The PDK used here is IHP SG13G2 with a modified .lib file: the timing, capacitance and power values were changed, while the .lef, .gds and wire RC files are unchanged. All results below are for the modified .lib, and differ from what the original PDK gives.

[src/rtl/csa_pkg.sv]
`default_nettype none
// +--------------------------------------------------------------------------+
// | Package     : csa_pkg                                                    |
// | Description : Shared definitions for the carry-save accumulator: FSM     |
// |               state encoding and helpers that size the resolution        |
// |               chunk index and the operand counter.                       |
// | Revision    : 1.0  initial release                                       |
// +--------------------------------------------------------------------------+
package csa_pkg;

    // Accumulate operands / resolve carry-save pair / present result.
    localparam logic [1:0] c_st_acc = 2'd0;
    localparam logic [1:0] c_st_res = 2'd1;
    localparam logic [1:0] c_st_out = 2'd2;

    // Number of CHUNK-bit slices needed to cover the accumulator.
    function automatic int calc_nchunk(input int acc_w, input int chunk);
        return (acc_w + chunk - 1) / chunk;
    endfunction

    // Counter must represent 2^GUARD + 1 (the saturated "overflowed" value).
    function automatic int calc_cnt_w(input int guard);
        return guard + 2;
    endfunction

endpackage
`default_nettype wire

[src/rtl/FAdder.sv]
`default_nettype none
// +--------------------------------------------------------------------------+
// | Module      : FAdder                                                     |
// | Description : Single-bit full adder.                                     |
// |   a, b, cin : addend bits                                                |
// |   s         : sum bit                                                    |
// |   cout      : carry-out bit                                              |
// | Revision    : 1.0  initial release                                       |
// +--------------------------------------------------------------------------+
module FAdder (
    input  logic a,
    input  logic b,
    input  logic cin,
    output logic s,
    output logic cout
);

    assign s    = a ^ b ^ cin;
    assign cout = (a & b) | (a & cin) | (b & cin);

endmodule
`default_nettype wire

[src/rtl/csa_row.sv]
`default_nettype none
// +--------------------------------------------------------------------------+
// | Module      : csa_row                                                    |
// | Description : Combinational W-bit 3:2 compressor row. Each bit position  |
// |               reduces A, B, C to a sum bit and a carry bit of the same   |
// |               weight; the caller shifts Cout left by one.                |
// |   A, B, C   : W-bit addends                                              |
// |   Sum       : W-bit bitwise sum                                          |
// |   Cout      : W-bit bitwise carry (unshifted)                            |
// | Revision    : 1.0  initial release                                       |
// +--------------------------------------------------------------------------+
module csa_row #(
    parameter int W = 8
) (
    output logic [W-1:0] Cout,
    output logic [W-1:0] Sum,
    input  logic [W-1:0] A,
    input  logic [W-1:0] B,
    input  logic [W-1:0] C
);

    for (genvar i = 0; i < W; i++) begin : g_bit
        FAdder u_fa (
            .a    (A[i]),
            .b    (B[i]),
            .cin  (C[i]),
            .s    (Sum[i]),
            .cout (Cout[i])
        );
    end

endmodule
`default_nettype wire

[src/rtl/csa_accumulator.sv]
`default_nettype none
// +--------------------------------------------------------------------------+
// | Module      : csa_accumulator                                            |
// | Description : Multi-operand accumulator holding its running total as a   |
// |               carry-save pair. The last operand of a group triggers a    |
// |               chunked carry-propagate resolution, after which the result |
// |               is offered on a valid/ready output.                        |
// |   clk, rst_n          : clock, asynchronous active-low reset             |
// |   in_valid/in_ready   : operand handshake                                |
// |   in_data, in_last    : operand and end-of-group marker                  |
// |   out_valid/out_ready : result handshake                                 |
// |   out_sum, out_ovf    : resolved sum mod 2^ACC_W, operand-count overflow |
// | Revision    : 1.0  initial release                                       |
// +--------------------------------------------------------------------------+
module csa_accumulator
    import csa_pkg::*;
#(
    parameter int WIDTH  = 8,
    parameter int GUARD  = 4,
    parameter int CHUNK  = 4,
    parameter bit SIGNED = 1'b0
) (
    input  logic                     clk,
    input  logic                     rst_n,
    input  logic                     in_valid,
    output logic                     in_ready,
    input  logic [WIDTH-1:0]         in_data,
    input  logic                     in_last,
    output logic                     out_valid,
    input  logic                     out_ready,
    output logic [WIDTH+GUARD-1:0]   out_sum,
    output logic                     out_ovf
);

    localparam int ACC_W  = WIDTH + GUARD;
    localparam int NCHUNK = calc_nchunk(ACC_W, CHUNK);
    localparam int CNT_W  = calc_cnt_w(GUARD);
    localparam int PAD_W  = NCHUNK * CHUNK;
    localparam int IDX_W  = (NCHUNK > 1) ? $clog2(NCHUNK) : 1;

    localparam logic [CNT_W-1:0] c_cnt_sat  = CNT_W'((1 << GUARD) + 1);
    localparam logic [CNT_W-1:0] c_cnt_lim  = CNT_W'(1 << GUARD);
    localparam logic [IDX_W-1:0] c_idx_last = IDX_W'(NCHUNK - 1);

    logic [1:0]       r_state;
    logic [ACC_W-1:0] r_s;
    logic [ACC_W-1:0] r_cv;
    logic [CNT_W-1:0] r_cnt;
    logic [IDX_W-1:0] r_idx;
    logic             r_cy;

    logic [ACC_W-1:0] w_ext;
    logic [ACC_W-1:0] w_row_s;
    logic [ACC_W-1:0] w_row_co;
    logic [PAD_W-1:0] w_s_pad;
    logic [PAD_W-1:0] w_cv_pad;
    logic [PAD_W-1:0] w_s_res_pad;
    logic [CHUNK-1:0] w_chunk_a;
    logic [CHUNK-1:0] w_chunk_b;
    logic [CHUNK:0]   w_chunk_sum;
    logic             w_unused_co_msb;

    // Operand extension to the accumulator width.
    if (SIGNED) begin : g_ext_signed
        assign w_ext = {{GUARD{in_data[WIDTH-1]}}, in_data};
    end else begin : g_ext_unsigned
        assign w_ext = {{GUARD{1'b0}}, in_data};
    end

    csa_row #(
        .W (ACC_W)
    ) u_row (
        .Cout (w_row_co),
        .Sum  (w_row_s),
        .A    (r_s),
        .B    (r_cv),
        .C    (w_ext)
    );

    // The top carry would land at weight 2^ACC_W, which wraps away.
    assign w_unused_co_msb = w_row_co[ACC_W-1];

    // Zero-pad so the final, possibly partial, chunk can be sliced uniformly.
    assign w_s_pad  = PAD_W'(r_s);
    assign w_cv_pad = PAD_W'(r_cv);

    // Slice select for the chunk currently being resolved.
    always_comb begin
        w_chunk_a = '0;
        w_chunk_b = '0;
        for (int k = 0; k < NCHUNK; k++) begin
            if (r_idx == IDX_W'(k)) begin
                w_chunk_a = w_s_pad[k*CHUNK +: CHUNK];
                w_chunk_b = w_cv_pad[k*CHUNK +: CHUNK];
            end
        end
    end

    assign w_chunk_sum = {1'b0, w_chunk_a} + {1'b0, w_chunk_b} + {{CHUNK{1'b0}}, r_cy};

    // Write the resolved chunk back into S; other slices are untouched, so
    // higher chunks still see their original carry-save bits.
    always_comb begin
        w_s_res_pad = w_s_pad;
        for (int k = 0; k < NCHUNK; k++) begin
            if (r_idx == IDX_W'(k)) begin
                w_s_res_pad[k*CHUNK +: CHUNK] = w_chunk_sum[CHUNK-1:0];
            end
        end
    end

    always_ff @(posedge clk or negedge rst_n) begin
        if (!rst_n) begin
            r_state <= c_st_acc;
            r_s     <= '0;
            r_cv    <= '0;
            r_cnt   <= '0;
            r_idx   <= '0;
            r_cy    <= 1'b0;
        end else begin
            case (r_state)
                c_st_acc: begin
                    if (in_valid) begin
                        r_s  <= w_row_s;
                        r_cv <= {w_row_co[ACC_W-2:0], 1'b0};
                        if (r_cnt != c_cnt_sat) begin
                            r_cnt <= r_cnt + CNT_W'(1);
                        end
                        if (in_last) begin
                            r_state <= c_st_res;
                            r_idx   <= '0;
                            r_cy    <= 1'b0;
                        end
                    end
                end
                c_st_res: begin
                    r_s  <= w_s_res_pad[ACC_W-1:0];
                    r_cy <= w_chunk_sum[CHUNK];
                    if (r_idx == c_idx_last) begin
                        r_state <= c_st_out;
                    end else begin
                        r_idx <= r_idx + IDX_W'(1);
                    end
                end
                c_st_out: begin
                    if (out_ready) begin
                        r_state <= c_st_acc;
                        r_s     <= '0;
                        r_cv    <= '0;
                        r_cnt   <= '0;
                        r_idx   <= '0;
                        r_cy    <= 1'b0;
                    end
                end
                default: begin
                    r_state <= c_st_acc;
                end
            endcase
        end
    end

    // Handshake flags come straight from the state register.
    assign in_ready  = (r_state == c_st_acc);
    assign out_valid = (r_state == c_st_out);
    assign out_sum   = out_valid ? r_s : '0;
    assign out_ovf   = out_valid & (r_cnt > c_cnt_lim);

endmodule
`default_nettype wire
[config.mk]
export PLATFORM = ihp-sg13g2
export DESIGN_NAME = csa_accumulator
export DESIGN_NICKNAME = d
export VERILOG_FILES = /design/src/rtl/csa_pkg.sv /design/src/rtl/FAdder.sv /design/src/rtl/csa_row.sv /design/src/rtl/csa_accumulator.sv
export SDC_FILE = /design/constraint.sdc
export NUM_CORES = 1
export LEC_CHECK = 0
export BUFFER_PORTS_ARGS = -buffer_cell sg13g2_buf_2
export CORE_MARGIN = 22
export CORE_UTILIZATION = 43
export CTS_CLUSTER_SIZE = 4
export DETAILED_ROUTE_END_ITERATION = 7
export LIB_FILES = /design/modified/sg13g2_stdcell_typ_1p20V_25C.lib
export PLACE_DENSITY = 0.61
export SLEW_MARGIN = 20
export SYNTH_ARGS = -nofsm -noshare
export SYNTH_HDL_FRONTEND = slang
export SYNTH_SLANG_ARGS = --single-unit
[constraint.sdc]
create_clock -name clk -period 1.9 [get_ports clk]
set_input_delay 0.475 -clock clk [delete_from_list [all_inputs] [get_ports clk]]
set_output_delay 0.475 -clock clk [all_outputs]
set_load 0.005 [all_outputs]
[ihp-sg13g2_excerpts/config.mk]
# Excerpt of ihp-sg13g2/config.mk
# A value set with ?= is a default, which the design's own settings replace.
export DONT_USE_CELLS += \
sg13g2_lgcp_1 \
sg13g2_sighold \
sg13g2_slgcp_1 \
sg13g2_dfrbp_2
export MIN_ROUTING_LAYER    ?= Metal2
export MAX_ROUTING_LAYER    ?= Metal5
[ihp-sg13g2_excerpts/tech.lef]
# Excerpt of ihp-sg13g2/lef/sg13g2_tech.lef
LAYER Metal2
  TYPE ROUTING ;
  DIRECTION VERTICAL ;
  PITCH 0.48 ;
  WIDTH 0.20 ;
END Metal2
LAYER Metal3
  TYPE ROUTING ;
  DIRECTION HORIZONTAL ;
  PITCH 0.42 ;
  WIDTH 0.20 ;
END Metal3
LAYER Metal4
  TYPE ROUTING ;
  DIRECTION VERTICAL ;
  PITCH 0.48 ;
  WIDTH 0.20 ;
END Metal4
LAYER Metal5
  TYPE ROUTING ;
  DIRECTION HORIZONTAL ;
  PITCH 0.42 ;
  WIDTH 0.20 ;
END Metal5
# Excerpt of ihp-sg13g2/lef/sg13g2_stdcell.lef
SITE CoreSite
  CLASS CORE ;
  SIZE 0.48 BY 3.78 ;
END CoreSite
[ihp-sg13g2_excerpts/setRC.tcl]
# Excerpt of ihp-sg13g2/setRC.tcl
# Resistance in kohm and capacitance in pF, per um of wire. Final timing uses extracted values instead.
set_layer_rc -layer Metal2 -resistance 2.53519E-03 -capacitance 1.69121E-04
set_layer_rc -layer Metal3 -resistance 1.54329E-03 -capacitance 1.82832E-04
set_layer_rc -layer Metal4 -resistance 6.31424E-04 -capacitance 1.66454E-04
set_layer_rc -layer Metal5 -resistance 6.84051E-04 -capacitance 8.57431E-05
set_wire_rc -signal -resistance 2.07259E-03 -capacitance 1.73072E-04
set_wire_rc -clock -resistance 2.48603E-03 -capacitance 1.44812E-04
[ihp-sg13g2_excerpts/modified/cells.lib]
/* modified .lib: these are not the original PDK's values */
/* An excerpt, not the whole library; the values are the modified ones that the flow read. Cells:
   for some kinds of gate, the type with the most instances after synthesis. It also covers part of
   the worst setup path after layout. Delay tables are given for some arcs of that path, cut to the
   rows and columns near its slews and loads. Where several tables fit an arc's edges, the slowest
   sets its delay; tables that set no delay on this path are left out. Further tables are examples,
   with their first few index points only. Everything else is left out. */
/* /design/modified/sg13g2_stdcell_typ_1p20V_25C.lib (modified) */
library (sg13g2_stdcell_typ_1p20V_25C) {
  delay_model : table_lookup;
  capacitive_load_unit (1,pf);
  leakage_power_unit : "1pW";
  time_unit : "1ns";
  voltage_unit : "1V";
  nom_voltage : 1.2;
  power_lut_template (POWER_7x7ds1) {
    variable_1 : input_transition_time;
    variable_2 : total_output_net_capacitance;
  }
  lu_table_template (TIMING_DELAY_7x7ds1) {
    variable_1 : input_net_transition;
    variable_2 : total_output_net_capacitance;
  }
  power_lut_template (passive_POWER_7x1ds1) {
    variable_1 : input_transition_time;
  }
  cell (sg13g2_a21o_1) {
    area : 12.7008;
    pin (X) {
      direction : "output";
      function : "((A1*A2)+B1)";
      max_capacitance : 0.3;
      timing () {
        related_pin : "A1";
        timing_sense : positive_unate;
        timing_type : combinational;
        when : "!B1";
        cell_rise (TIMING_DELAY_7x7ds1) {
          index_1 ("0.0966, 0.174");
          index_2 ("0.001, 0.0234");
          values ( \
            "0.083983, 0.13497", \
            "0.102288, 0.154084" \
          );
        }
      }
    }
    pin (A1) {
      direction : "input";
      capacitance : 0.00233712;
    }
    pin (A2) {
      direction : "input";
      capacitance : 0.00241431;
    }
    pin (B1) {
      direction : "input";
      capacitance : 0.0022632;
    }
  }
  cell (sg13g2_a21oi_1) {
    area : 9.072;
    cell_leakage_power : 97.3055;
    pin (Y) {
      direction : "output";
      function : "!((A1*A2)+B1)";
      max_capacitance : 0.3;
    }
    pin (A1) {
      direction : "input";
      capacitance : 0.00259197;
    }
    pin (A2) {
      direction : "input";
      capacitance : 0.00262256;
    }
    pin (B1) {
      direction : "input";
      capacitance : 0.00247533;
    }
  }
  cell (sg13g2_a22oi_1) {
    area : 10.8486;
    pin (Y) {
      direction : "output";
      function : "!((A1*A2)+(B1*B2))";
      max_capacitance : 0.3;
      timing () {
        related_pin : "A2";
        timing_sense : negative_unate;
        timing_type : combinational;
        when : "(A1 * B1)";
        cell_fall (TIMING_DELAY_7x7ds1) {
          index_1 ("0.174, 0.3294");
          index_2 ("0.001, 0.0234, 0.039");
          values ( \
            "0.0713586, 0.153608, 0.201825", \
            "0.092489, 0.192495, 0.246221" \
          );
        }
      }
    }
    pin (A1) {
      direction : "input";
      capacitance : 0.0026691;
    }
    pin (A2) {
      direction : "input";
      capacitance : 0.00266229;
    }
    pin (B1) {
      direction : "input";
      capacitance : 0.00261257;
    }
    pin (B2) {
      direction : "input";
      capacitance : 0.00259324;
    }
  }
  cell (sg13g2_and2_1) {
    area : 9.072;
    cell_leakage_power : 127.977;
    pin (X) {
      direction : "output";
      function : "(A*B)";
      max_capacitance : 0.3;
      timing () {
        related_pin : "A";
        timing_sense : positive_unate;
        timing_type : combinational;
        cell_rise (TIMING_DELAY_7x7ds1) {
          index_1 ("0.0186, 0.0966");
          index_2 ("0.001, 0.0234");
          values ( \
            "0.0550269, 0.112118", \
            "0.0817444, 0.139643" \
          );
        }
      }
    }
    pin (A) {
      direction : "input";
      capacitance : 0.00279682;
    }
    pin (B) {
      direction : "input";
      capacitance : 0.00278973;
    }
  }
  cell (sg13g2_buf_1) {
    area : 7.2576;
    cell_leakage_power : 78.3251;
    pin (X) {
      direction : "output";
      function : "A";
      max_capacitance : 0.3;
      timing () {
        related_pin : "A";
        timing_sense : positive_unate;
        timing_type : combinational;
        cell_rise (TIMING_DELAY_7x7ds1) {
          index_1 ("0.0186, 0.0966, 0.174");
          index_2 ("0.0234, 0.039");
          values ( \
            "0.115315, 0.158891", \
            "0.149228, 0.192875", \
            "0.170779, 0.214343" \
          );
        }
      }
    }
    pin (A) {
      direction : "input";
      capacitance : 0.00269343;
    }
  }
  cell (sg13g2_dfrbpq_1) {
    area : 48.9888;
    cell_leakage_power : 444.149;
    pin (Q) {
      direction : "output";
      function : "IQ";
      max_capacitance : 0.3;
      timing () {
        related_pin : "CLK";
        timing_sense : non_unate;
        timing_type : rising_edge;
        cell_rise (TIMING_DELAY_7x7ds1) {
          index_1 ("0.0186, 0.0966");
          index_2 ("0.0234, 0.039");
          values ( \
            "0.214909, 0.256926", \
            "0.251911, 0.29404" \
          );
        }
      }
    }
    pin (CLK) {
      direction : "input";
      capacitance : 0.00337901;
      internal_power () {
        rise_power (passive_POWER_7x1ds1) {
          index_1 ("0.0186, 0.0966");
          values ( \
            "0.00850604, 0.00820859" \
          );
        }
      }
    }
    pin (D) {
      direction : "input";
      capacitance : 0.00173194;
    }
    pin (RESET_B) {
      direction : "input";
      capacitance : 0.00620573;
    }
    ff (IQ,IQN) {
      clear : "RESET_B'";
      clocked_on : "CLK";
      next_state : "D";
    }
  }
  cell (sg13g2_inv_1) {
    area : 5.4432;
    cell_leakage_power : 70.5636;
    pin (Y) {
      direction : "output";
      function : "!(A)";
      max_capacitance : 0.3;
      timing () {
        related_pin : "A";
        timing_sense : negative_unate;
        timing_type : combinational;
        cell_rise (TIMING_DELAY_7x7ds1) {
          index_1 ("0.0186, 0.0966");
          index_2 ("0.001, 0.0234, 0.039");
          values ( \
            "0.0148066, 0.0611258, 0.0922586", \
            "0.02868, 0.0917129, 0.124086" \
          );
        }
      }
    }
    pin (A) {
      direction : "input";
      capacitance : 0.00255203;
    }
  }
  cell (sg13g2_mux2_1) {
    area : 18.144;
    cell_leakage_power : 243.876;
    pin (X) {
      direction : "output";
      function : "(!S*A0)+(S*A1)";
      max_capacitance : 0.3;
      timing () {
        related_pin : "A0";
        timing_sense : positive_unate;
        timing_type : combinational;
        cell_rise (TIMING_DELAY_7x7ds1) {
          index_1 ("0.0186, 0.0966");
          index_2 ("0.001, 0.0234");
          values ( \
            "0.0894269, 0.169364", \
            "0.129626, 0.209939" \
          );
        }
      }
      internal_power () {
        related_pin : "S";
        rise_power (POWER_7x7ds1) {
          index_1 ("0.0186, 0.0966, 0.174");
          index_2 ("0.001, 0.0234");
          values ( \
            "0.0111644, 0.0116326", \
            "0.0110521, 0.0114965", \
            "0.0110137, 0.011371" \
          );
        }
      }
    }
    pin (A0) {
      direction : "input";
      capacitance : 0.00330885;
    }
    pin (A1) {
      direction : "input";
      capacitance : 0.00343269;
    }
    pin (S) {
      direction : "input";
      capacitance : 0.00600987;
    }
  }
  cell (sg13g2_nand2_1) {
    area : 7.2576;
    cell_leakage_power : 85.3079;
    pin (Y) {
      direction : "output";
      function : "!(A*B)";
      max_capacitance : 0.3;
    }
    pin (A) {
      direction : "input";
      capacitance : 0.00334768;
    }
    pin (B) {
      direction : "input";
      capacitance : 0.00345462;
    }
  }
  cell (sg13g2_nand4_1) {
    area : 10.8864;
    pin (Y) {
      direction : "output";
      function : "!(A*B*C*D)";
      max_capacitance : 0.3;
      timing () {
        related_pin : "C";
        timing_sense : negative_unate;
        timing_type : combinational;
        cell_fall (TIMING_DELAY_7x7ds1) {
          index_1 ("0.0186, 0.0966");
          index_2 ("0.001, 0.0234");
          values ( \
            "0.106906, 0.347104", \
            "0.141534, 0.387588" \
          );
        }
      }
    }
    pin (A) {
      direction : "input";
      capacitance : 0.00333039;
    }
    pin (B) {
      direction : "input";
      capacitance : 0.00349199;
    }
    pin (C) {
      direction : "input";
      capacitance : 0.00351372;
    }
    pin (D) {
      direction : "input";
      capacitance : 0.00347923;
    }
  }
  cell (sg13g2_nor2_1) {
    area : 7.2576;
    cell_leakage_power : 98.679;
    pin (Y) {
      direction : "output";
      function : "!(A+B)";
      max_capacitance : 0.3;
    }
    pin (A) {
      direction : "input";
      capacitance : 0.00240214;
    }
    pin (B) {
      direction : "input";
      capacitance : 0.00230606;
    }
  }
  cell (sg13g2_nor2b_1) {
    area : 9.072;
    pin (Y) {
      direction : "output";
      function : "!(A+!B_N)";
      max_capacitance : 0.3;
      timing () {
        related_pin : "B_N";
        timing_sense : positive_unate;
        timing_type : combinational;
        cell_rise (TIMING_DELAY_7x7ds1) {
          index_1 ("0.0186, 0.0966, 0.174");
          index_2 ("0.001, 0.0234, 0.039, 0.0648");
          values ( \
            "0.0891443, 0.251967, 0.363313, 0.547289", \
            "0.130732, 0.293861, 0.405549, 0.589712", \
            "0.157466, 0.32082, 0.432467, 0.616764" \
          );
        }
      }
    }
    pin (A) {
      direction : "input";
      capacitance : 0.00230955;
    }
    pin (B_N) {
      direction : "input";
      capacitance : 0.00179008;
    }
  }
  cell (sg13g2_o21ai_1) {
    area : 9.072;
    cell_leakage_power : 72.1848;
    pin (Y) {
      direction : "output";
      function : "!((A1+A2)*B1)";
      max_capacitance : 0.3;
      timing () {
        related_pin : "A1";
        timing_sense : negative_unate;
        timing_type : combinational;
        cell_rise (TIMING_DELAY_7x7ds1) {
          index_1 ("0.0186, 0.0966, 0.174");
          index_2 ("0.001, 0.0234");
          values ( \
            "0.0474575, 0.158775", \
            "0.0676973, 0.181783", \
            "0.0808576, 0.201473" \
          );
        }
      }
      internal_power () {
        related_pin : "B1";
        rise_power (POWER_7x7ds1) {
          index_1 ("0.0186, 0.0966");
          index_2 ("0.001, 0.0234");
          values ( \
            "0.00119104, 0.00155222", \
            "0.00108318, 0.00138622" \
          );
        }
      }
    }
    pin (A1) {
      direction : "input";
      capacitance : 0.00343898;
    }
    pin (A2) {
      direction : "input";
      capacitance : 0.00340741;
    }
    pin (B1) {
      direction : "input";
      capacitance : 0.00327382;
    }
  }
  cell (sg13g2_or2_1) {
    area : 9.072;
    cell_leakage_power : 78.1286;
    pin (X) {
      direction : "output";
      function : "(A+B)";
      max_capacitance : 0.3;
      timing () {
        related_pin : "A";
        timing_sense : positive_unate;
        timing_type : combinational;
        cell_fall (TIMING_DELAY_7x7ds1) {
          index_1 ("0.0966, 0.174, 0.3294");
          index_2 ("0.001, 0.0234, 0.039");
          values ( \
            "0.136739, 0.210065, 0.250452", \
            "0.159706, 0.234918, 0.275615", \
            "0.193015, 0.272054, 0.31336" \
          );
        }
      }
    }
    pin (A) {
      direction : "input";
      capacitance : 0.001975;
    }
    pin (B) {
      direction : "input";
      capacitance : 0.0018377;
    }
  }
  cell (sg13g2_xor2_1) {
    area : 14.5152;
    cell_leakage_power : 133.068;
    pin (X) {
      direction : "output";
      function : "(A^B)";
      max_capacitance : 0.3;
      timing () {
        related_pin : "A";
        timing_sense : non_unate;
        timing_type : combinational;
        cell_rise (TIMING_DELAY_7x7ds1) {
          index_1 ("0.0186, 0.0966, 0.174");
          index_2 ("0.001, 0.0234");
          values ( \
            "0.0434574, 0.141094", \
            "0.0646313, 0.165588", \
            "0.077589, 0.186206" \
          );
        }
      }
    }
    pin (A) {
      direction : "input";
      capacitance : 0.00465367;
    }
    pin (B) {
      direction : "input";
      capacitance : 0.00415984;
    }
  }
}
Results with the modified .lib:
# The excerpt's cells in the synthesized netlist
[synth_cell_usage]
columns = ["cell_type", "count", "total_area_um2"]
rows = [
  ["o21ai_1", 35, 317.5],
  ["dfrbpq_1", 34, 1665.6],
  ["nor2_1", 30, 217.7],
  ["nand2_1", 22, 159.7],
  ["a21oi_1", 20, 181.4],
  ["mux2_1", 19, 344.7],
  ["and2_1", 13, 117.9],
  ["xor2_1", 11, 159.7],
  ["nor2b_1", 10, 90.7],
  ["inv_1", 10, 54.4],
  ["a22oi_1", 8, 86.8],
  ["buf_1", 7, 50.8],
  ["a21o_1", 6, 76.2],
  ["nand4_1", 6, 65.3],
  ["or2_1", 3, 27.2],
  ["other types (15)", 59, 689.5],
  ["all cells", 293, 4305.3],
]

# Slew, load and delay along the final worst setup path
# Extracted parasitics: loads include the wires, and delays are computed at the effective capacitance, not at the whole load.
[layout_path_start]
path_type = "reg-to-reg"
launch_clk_at_ns = 0.2417
[layout_arcs]
columns = ["cell_type", "arc", "edges", "input_wire_delay_ns", "in_slew_ns", "output_load_pF", "arc_delay_ns", "out_arrival_ns"]
rows = [
  ["dfrbpq_1", "CLK -> Q", "rise -> rise", 0.0000, 0.0440, 0.0270, 0.2364, 0.4781],
  ["buf_1", "A -> X", "rise -> rise", 0.0006, 0.1120, 0.0316, 0.1763, 0.6550],
  ["nor2b_1", "B_N -> Y", "rise -> rise", 0.0001, 0.1348, 0.0254, 0.3210, 0.9761],
  ["a22oi_1", "A2 -> Y", "rise -> fall", 0.0003, 0.2756, 0.0181, 0.1566, 1.1330],
  ["or2_1", "A -> X", "fall -> fall", 0.0001, 0.1114, 0.0110, 0.1739, 1.3070],
  ["nand3_1", "A -> Y", "fall -> rise", 0.0001, 0.0574, 0.0041, 0.0642, 1.3712],
  ["buf_1", "A -> X", "rise -> rise", 0.0000, 0.0700, 0.0377, 0.1771, 1.5484],
  ["a21o_1", "A1 -> X", "rise -> rise", 0.0010, 0.1591, 0.0048, 0.1075, 1.6569],
  ["nand4_1", "C -> Y", "rise -> fall", 0.0000, 0.0271, 0.0034, 0.1370, 1.7939],
]
[layout_path_end]
t_arrival_ns = 1.7939
t_required_ns = 2.0100
path_slack_ns = 0.2160

Results with the modified .lib:
==> reports/summary.md <==
For the number of fill cells, the log shows 608. The type of the worst setup path is reg2reg. For this design the static power due to leakage is 0.220 uW. Along the worst path, the maximum fanout reaches 8. The count of endpoints failing hold in the final timing report is 0.

The initial antenna violation count is 0. The number of buffers between clock root and the deepest sink was 2. The number of gates resized after CTS was 0.

The prevailing post-synth register cell is dfrbpq_1. The detail route stage leaves a number of antenna-violating nets equal to 0. Dividing the detail-routed wire length by the instance count gives 26.5 um. The tools report the number of max-slew violations in the final report as 0. The worst register-to-register path begins at r_idx[0]$_DFFE_PN0P_. STA puts the critical path data required time at 2.01 ns. The logs give 9.30 mm for the total length of routed wires and 0 ns for the post-route setup TNS. The sequential fraction of the synthesis area was 0.387. In this run the critical register-to-register path is captured at r_s[3]$_DFFE_PN0P_. Following the worst setup path forward leads to its endpoint at r_s[3]$_DFFE_PN0P_. The transition time at the pin with the least slew margin was 0.328 ns.

By area the synthesized netlist is led by dfrbpq_1 39%, mux2_1 8.0%, o21ai_1 7.4%. The utilization after layout was 0.490; the initial core utilization was 0.439. The final clock period utilization by the worst path is 0.886, and the global-route usage over all layers is 0.0618. In this run, post-CTS hold repair placed 0 buffers. For the residual overflow from global routing, the log shows 0. 0 antenna diodes ended up in the layout.

The relative area change from synthesis to final layout is 11.6%, and the final weighted congestion of routability-driven global placement is 0.476. The share of layout cells above drive strength 1 is 0.134. Setup repair after global routing left no endpoint under its margin. The number of cells traversed by the worst register-to-register path came out at 8. The tools report the wire length of the first global-routing pass as 14.5 mm. For this design, the sink count on the clock tree is 34. The count of mapped cells out of synthesis was 293. The count of input and output buffers came out at 27.

o21ai_1 is the most common cell in the netlist. Dividing the synthesized area by the synthesized cell count gives 14.7 um2. The die covers 0.0208 mm2.

Across the run, the number of max-cap violations was 0. The total DRC errors in the routed layout was 0. The tools report the post-CTS setup buffer count as 0.

The relative slew slack is 0.869. The worst hold path class was reg2reg. For the post-synth net total, the log shows 306. The tools report the number of warnings printed during yosys synthesis as 1. TritonCTS built the clock tree. The run gives 336 as the placed cell count. The design received a total of 0 well taps at floorplan. Die extent in y: 144 um. Setup slack on the worst reg-to-reg path comes out at 0.22 ns. The worst supply voltage drop on vdd was 9.17 mV.

The kind of end point of the critical path was a flip-flop. Using the TritonRoute via totals, the vias-per-cell ratio works out to 6.24. In this run the clock root is driven by a buf_4. The design draws 3270 uW. The count of cells in the finished layout, fillers not included, comes to 351.

For the final database, setup skew stands at 0.00544 ns. For the finished layout, the period the worst path requires is 1.68 ns. Area fraction of the dominant cell type after synthesis: 0.387. The startpoint identified for the worst hold timing path is r_s[10]$_DFFE_PN0P_.

The HPWL after detailed placement is 7.22 mm. Post-route worst hold slack: 0.296 ns. The number of cells traversed by the worst hold path was 2. For this run, the post-layout net count is 360.

The cell area that synthesis handed to floorplanning was 0.00431 mm2. Setup violations remaining at the end of the flow were counted as 0. After synthesis the netlist holds a flip-flop and latch count of 34. The count of boundary I/O pins was 28. The clock reaches the later pin of the worst-skew pair after 0.25 ns.

STA puts the critical path data arrival time at 1.79 ns. STA classifies the critical path startpoint as a flip-flop. Clock-pin slew was measured on the worst setup and hold paths at 0.05 ns.

In this run the number of H-tree levels came out at 3. The first routing iteration left 111 violations. The horizontal die dimension was 144 um; the number of max-fanout violations in the final report was 0. The run finished with clean final reports. Entering global routing, the biggest net connects 9 pins. The via count of the first global-routing pass came out at 2239. The commonest cells after synthesis are 35 x o21ai_1, 34 x dfrbpq_1, 30 x nor2_1. After floorplanning, the core was sized to cover 0.00981 mm2. In this run the power density over the cells is 680 mW/mm2. The run gives 4 as the number of search-and-repair iterations in the first detailed-routing pass. The vias after detailed routing was 2191.

Counting the buffers created by CTS gives 9. The most critical setup path has its startpoint at r_idx[0]$_DFFE_PN0P_. Library cell occupying the most area in the post-synthesis netlist: dfrbpq_1. Based on the critical path, the design can be clocked at up to 594 MHz. The netlist uses 30 different library cells.

In this run the core area contains 26 standard-cell rows.
-- state kept, by name, indices dropped and copies added, names as in the netlist --
| register | flops |
|---|---|
| r_idx | 2 |
| r_cy | 1 |
| r_cnt | 6 |
| r_state | 2 |
| r_s | 12 |
| r_cv | 11 |
-- routing by layer --
| layer | global-route usage | vias to the layer above | wire (um) |
|---|---|---|---|
| Metal2 | 0.154 | 998 | 4950 |
| Metal3 | 0.0998 | 28 | 4200 |
| Metal5 | 0 | - | 0 |
| Metal1 | - | 1165 | - |
| Metal4 | 0 | 0 | 157 |
-- cell families (layout without fill, tap and decap cells) --
| family | Yosys count | after routing | share of synthesized area |
|---|---|---|---|
| xor+xnor | 16 | 16 | 0.0539 |
| flops | 34 | 34 | 0.387 |
| buf+inv | 21 | 79 | 0.0426 |
| simple gates | 133 | 133 | 0.279 |
| mux | 19 | 19 | 0.0801 |
| compound gates | 70 | 70 | 0.157 |
-- metrics by stage --
step / setup WS [ns] / cell area (um2)
after floorplan: 0.502 / 4310
after global placement: 0.197 / 4620
after detailed placement: 0.157 / 4620
after CTS: 0.241 / 4800
after global routing: 0.0953 / 4800
final: 0.216 / 4800
-- layout by cell type (no fill, tap or decap), types with 2 or more instances in the layout --
master	n
xnor2_1	5
xor2_1	11
or2_1	3
dfrbpq_1	34
nor2_1	30
buf_2	34
nor3_1	6
nand2b_1	7
nor2b_1	10
nand3_1	17
nand3b_1	11
a22oi_1	8
o21ai_1	35
nor4_1	2
and3_1	2
buf_4	9
nand2_1	22
a21oi_1	20
buf_1	26
and2_1	13
mux2_1	19
inv_1	10
nand4_1	6
a21o_1	6
-- layout make-up --
class | count | area, um2 | share of cell area
Inverter | 10 | 54.4 | 0.0113
Timing Repair Buffer | 54 | 443 | 0.0921
Multi-Input combinational cell | 238 | 2460 | 0.511
Clock buffer | 15 | 185 | 0.0385
Sequential cell | 34 | 1670 | 0.347
-- how the worst min path moves through the flow --
stage,to,slack (ns)
6_report,r_cv[11]$_DFFE_PN0P_,0.30
3_3_place_gp,r_cv[11]$_DFFE_PN0P_,0.28
4_1_cts,r_cv[11]$_DFFE_PN0P_,0.30
2_1_floorplan,r_cv[11]$_DFFE_PN0P_,0.26
5_1_grt,r_cnt[1]$_DFFE_PN0P_,0.32
3_5_place_dp,r_cv[10]$_DFFE_PN0P_,0.28
-- critical path, stage by stage, from the launching register on --
cell      delay, ns
dfrbpq_1       0.24
buf_1          0.18
nor2b_1        0.32
a22oi_1        0.16
or2_1          0.17
nand3_1        0.06
buf_1          0.18
a21o_1         0.11
nand4_1        0.14
-- power breakdown --
part           total [uW]  internal [uW]  switching (uW)
Sequential           1340           1080             259
Combinational        1540            602             933
Clock                 389            175             214
Total                3270           1860            1410
(Power assumes the default switching activity.)
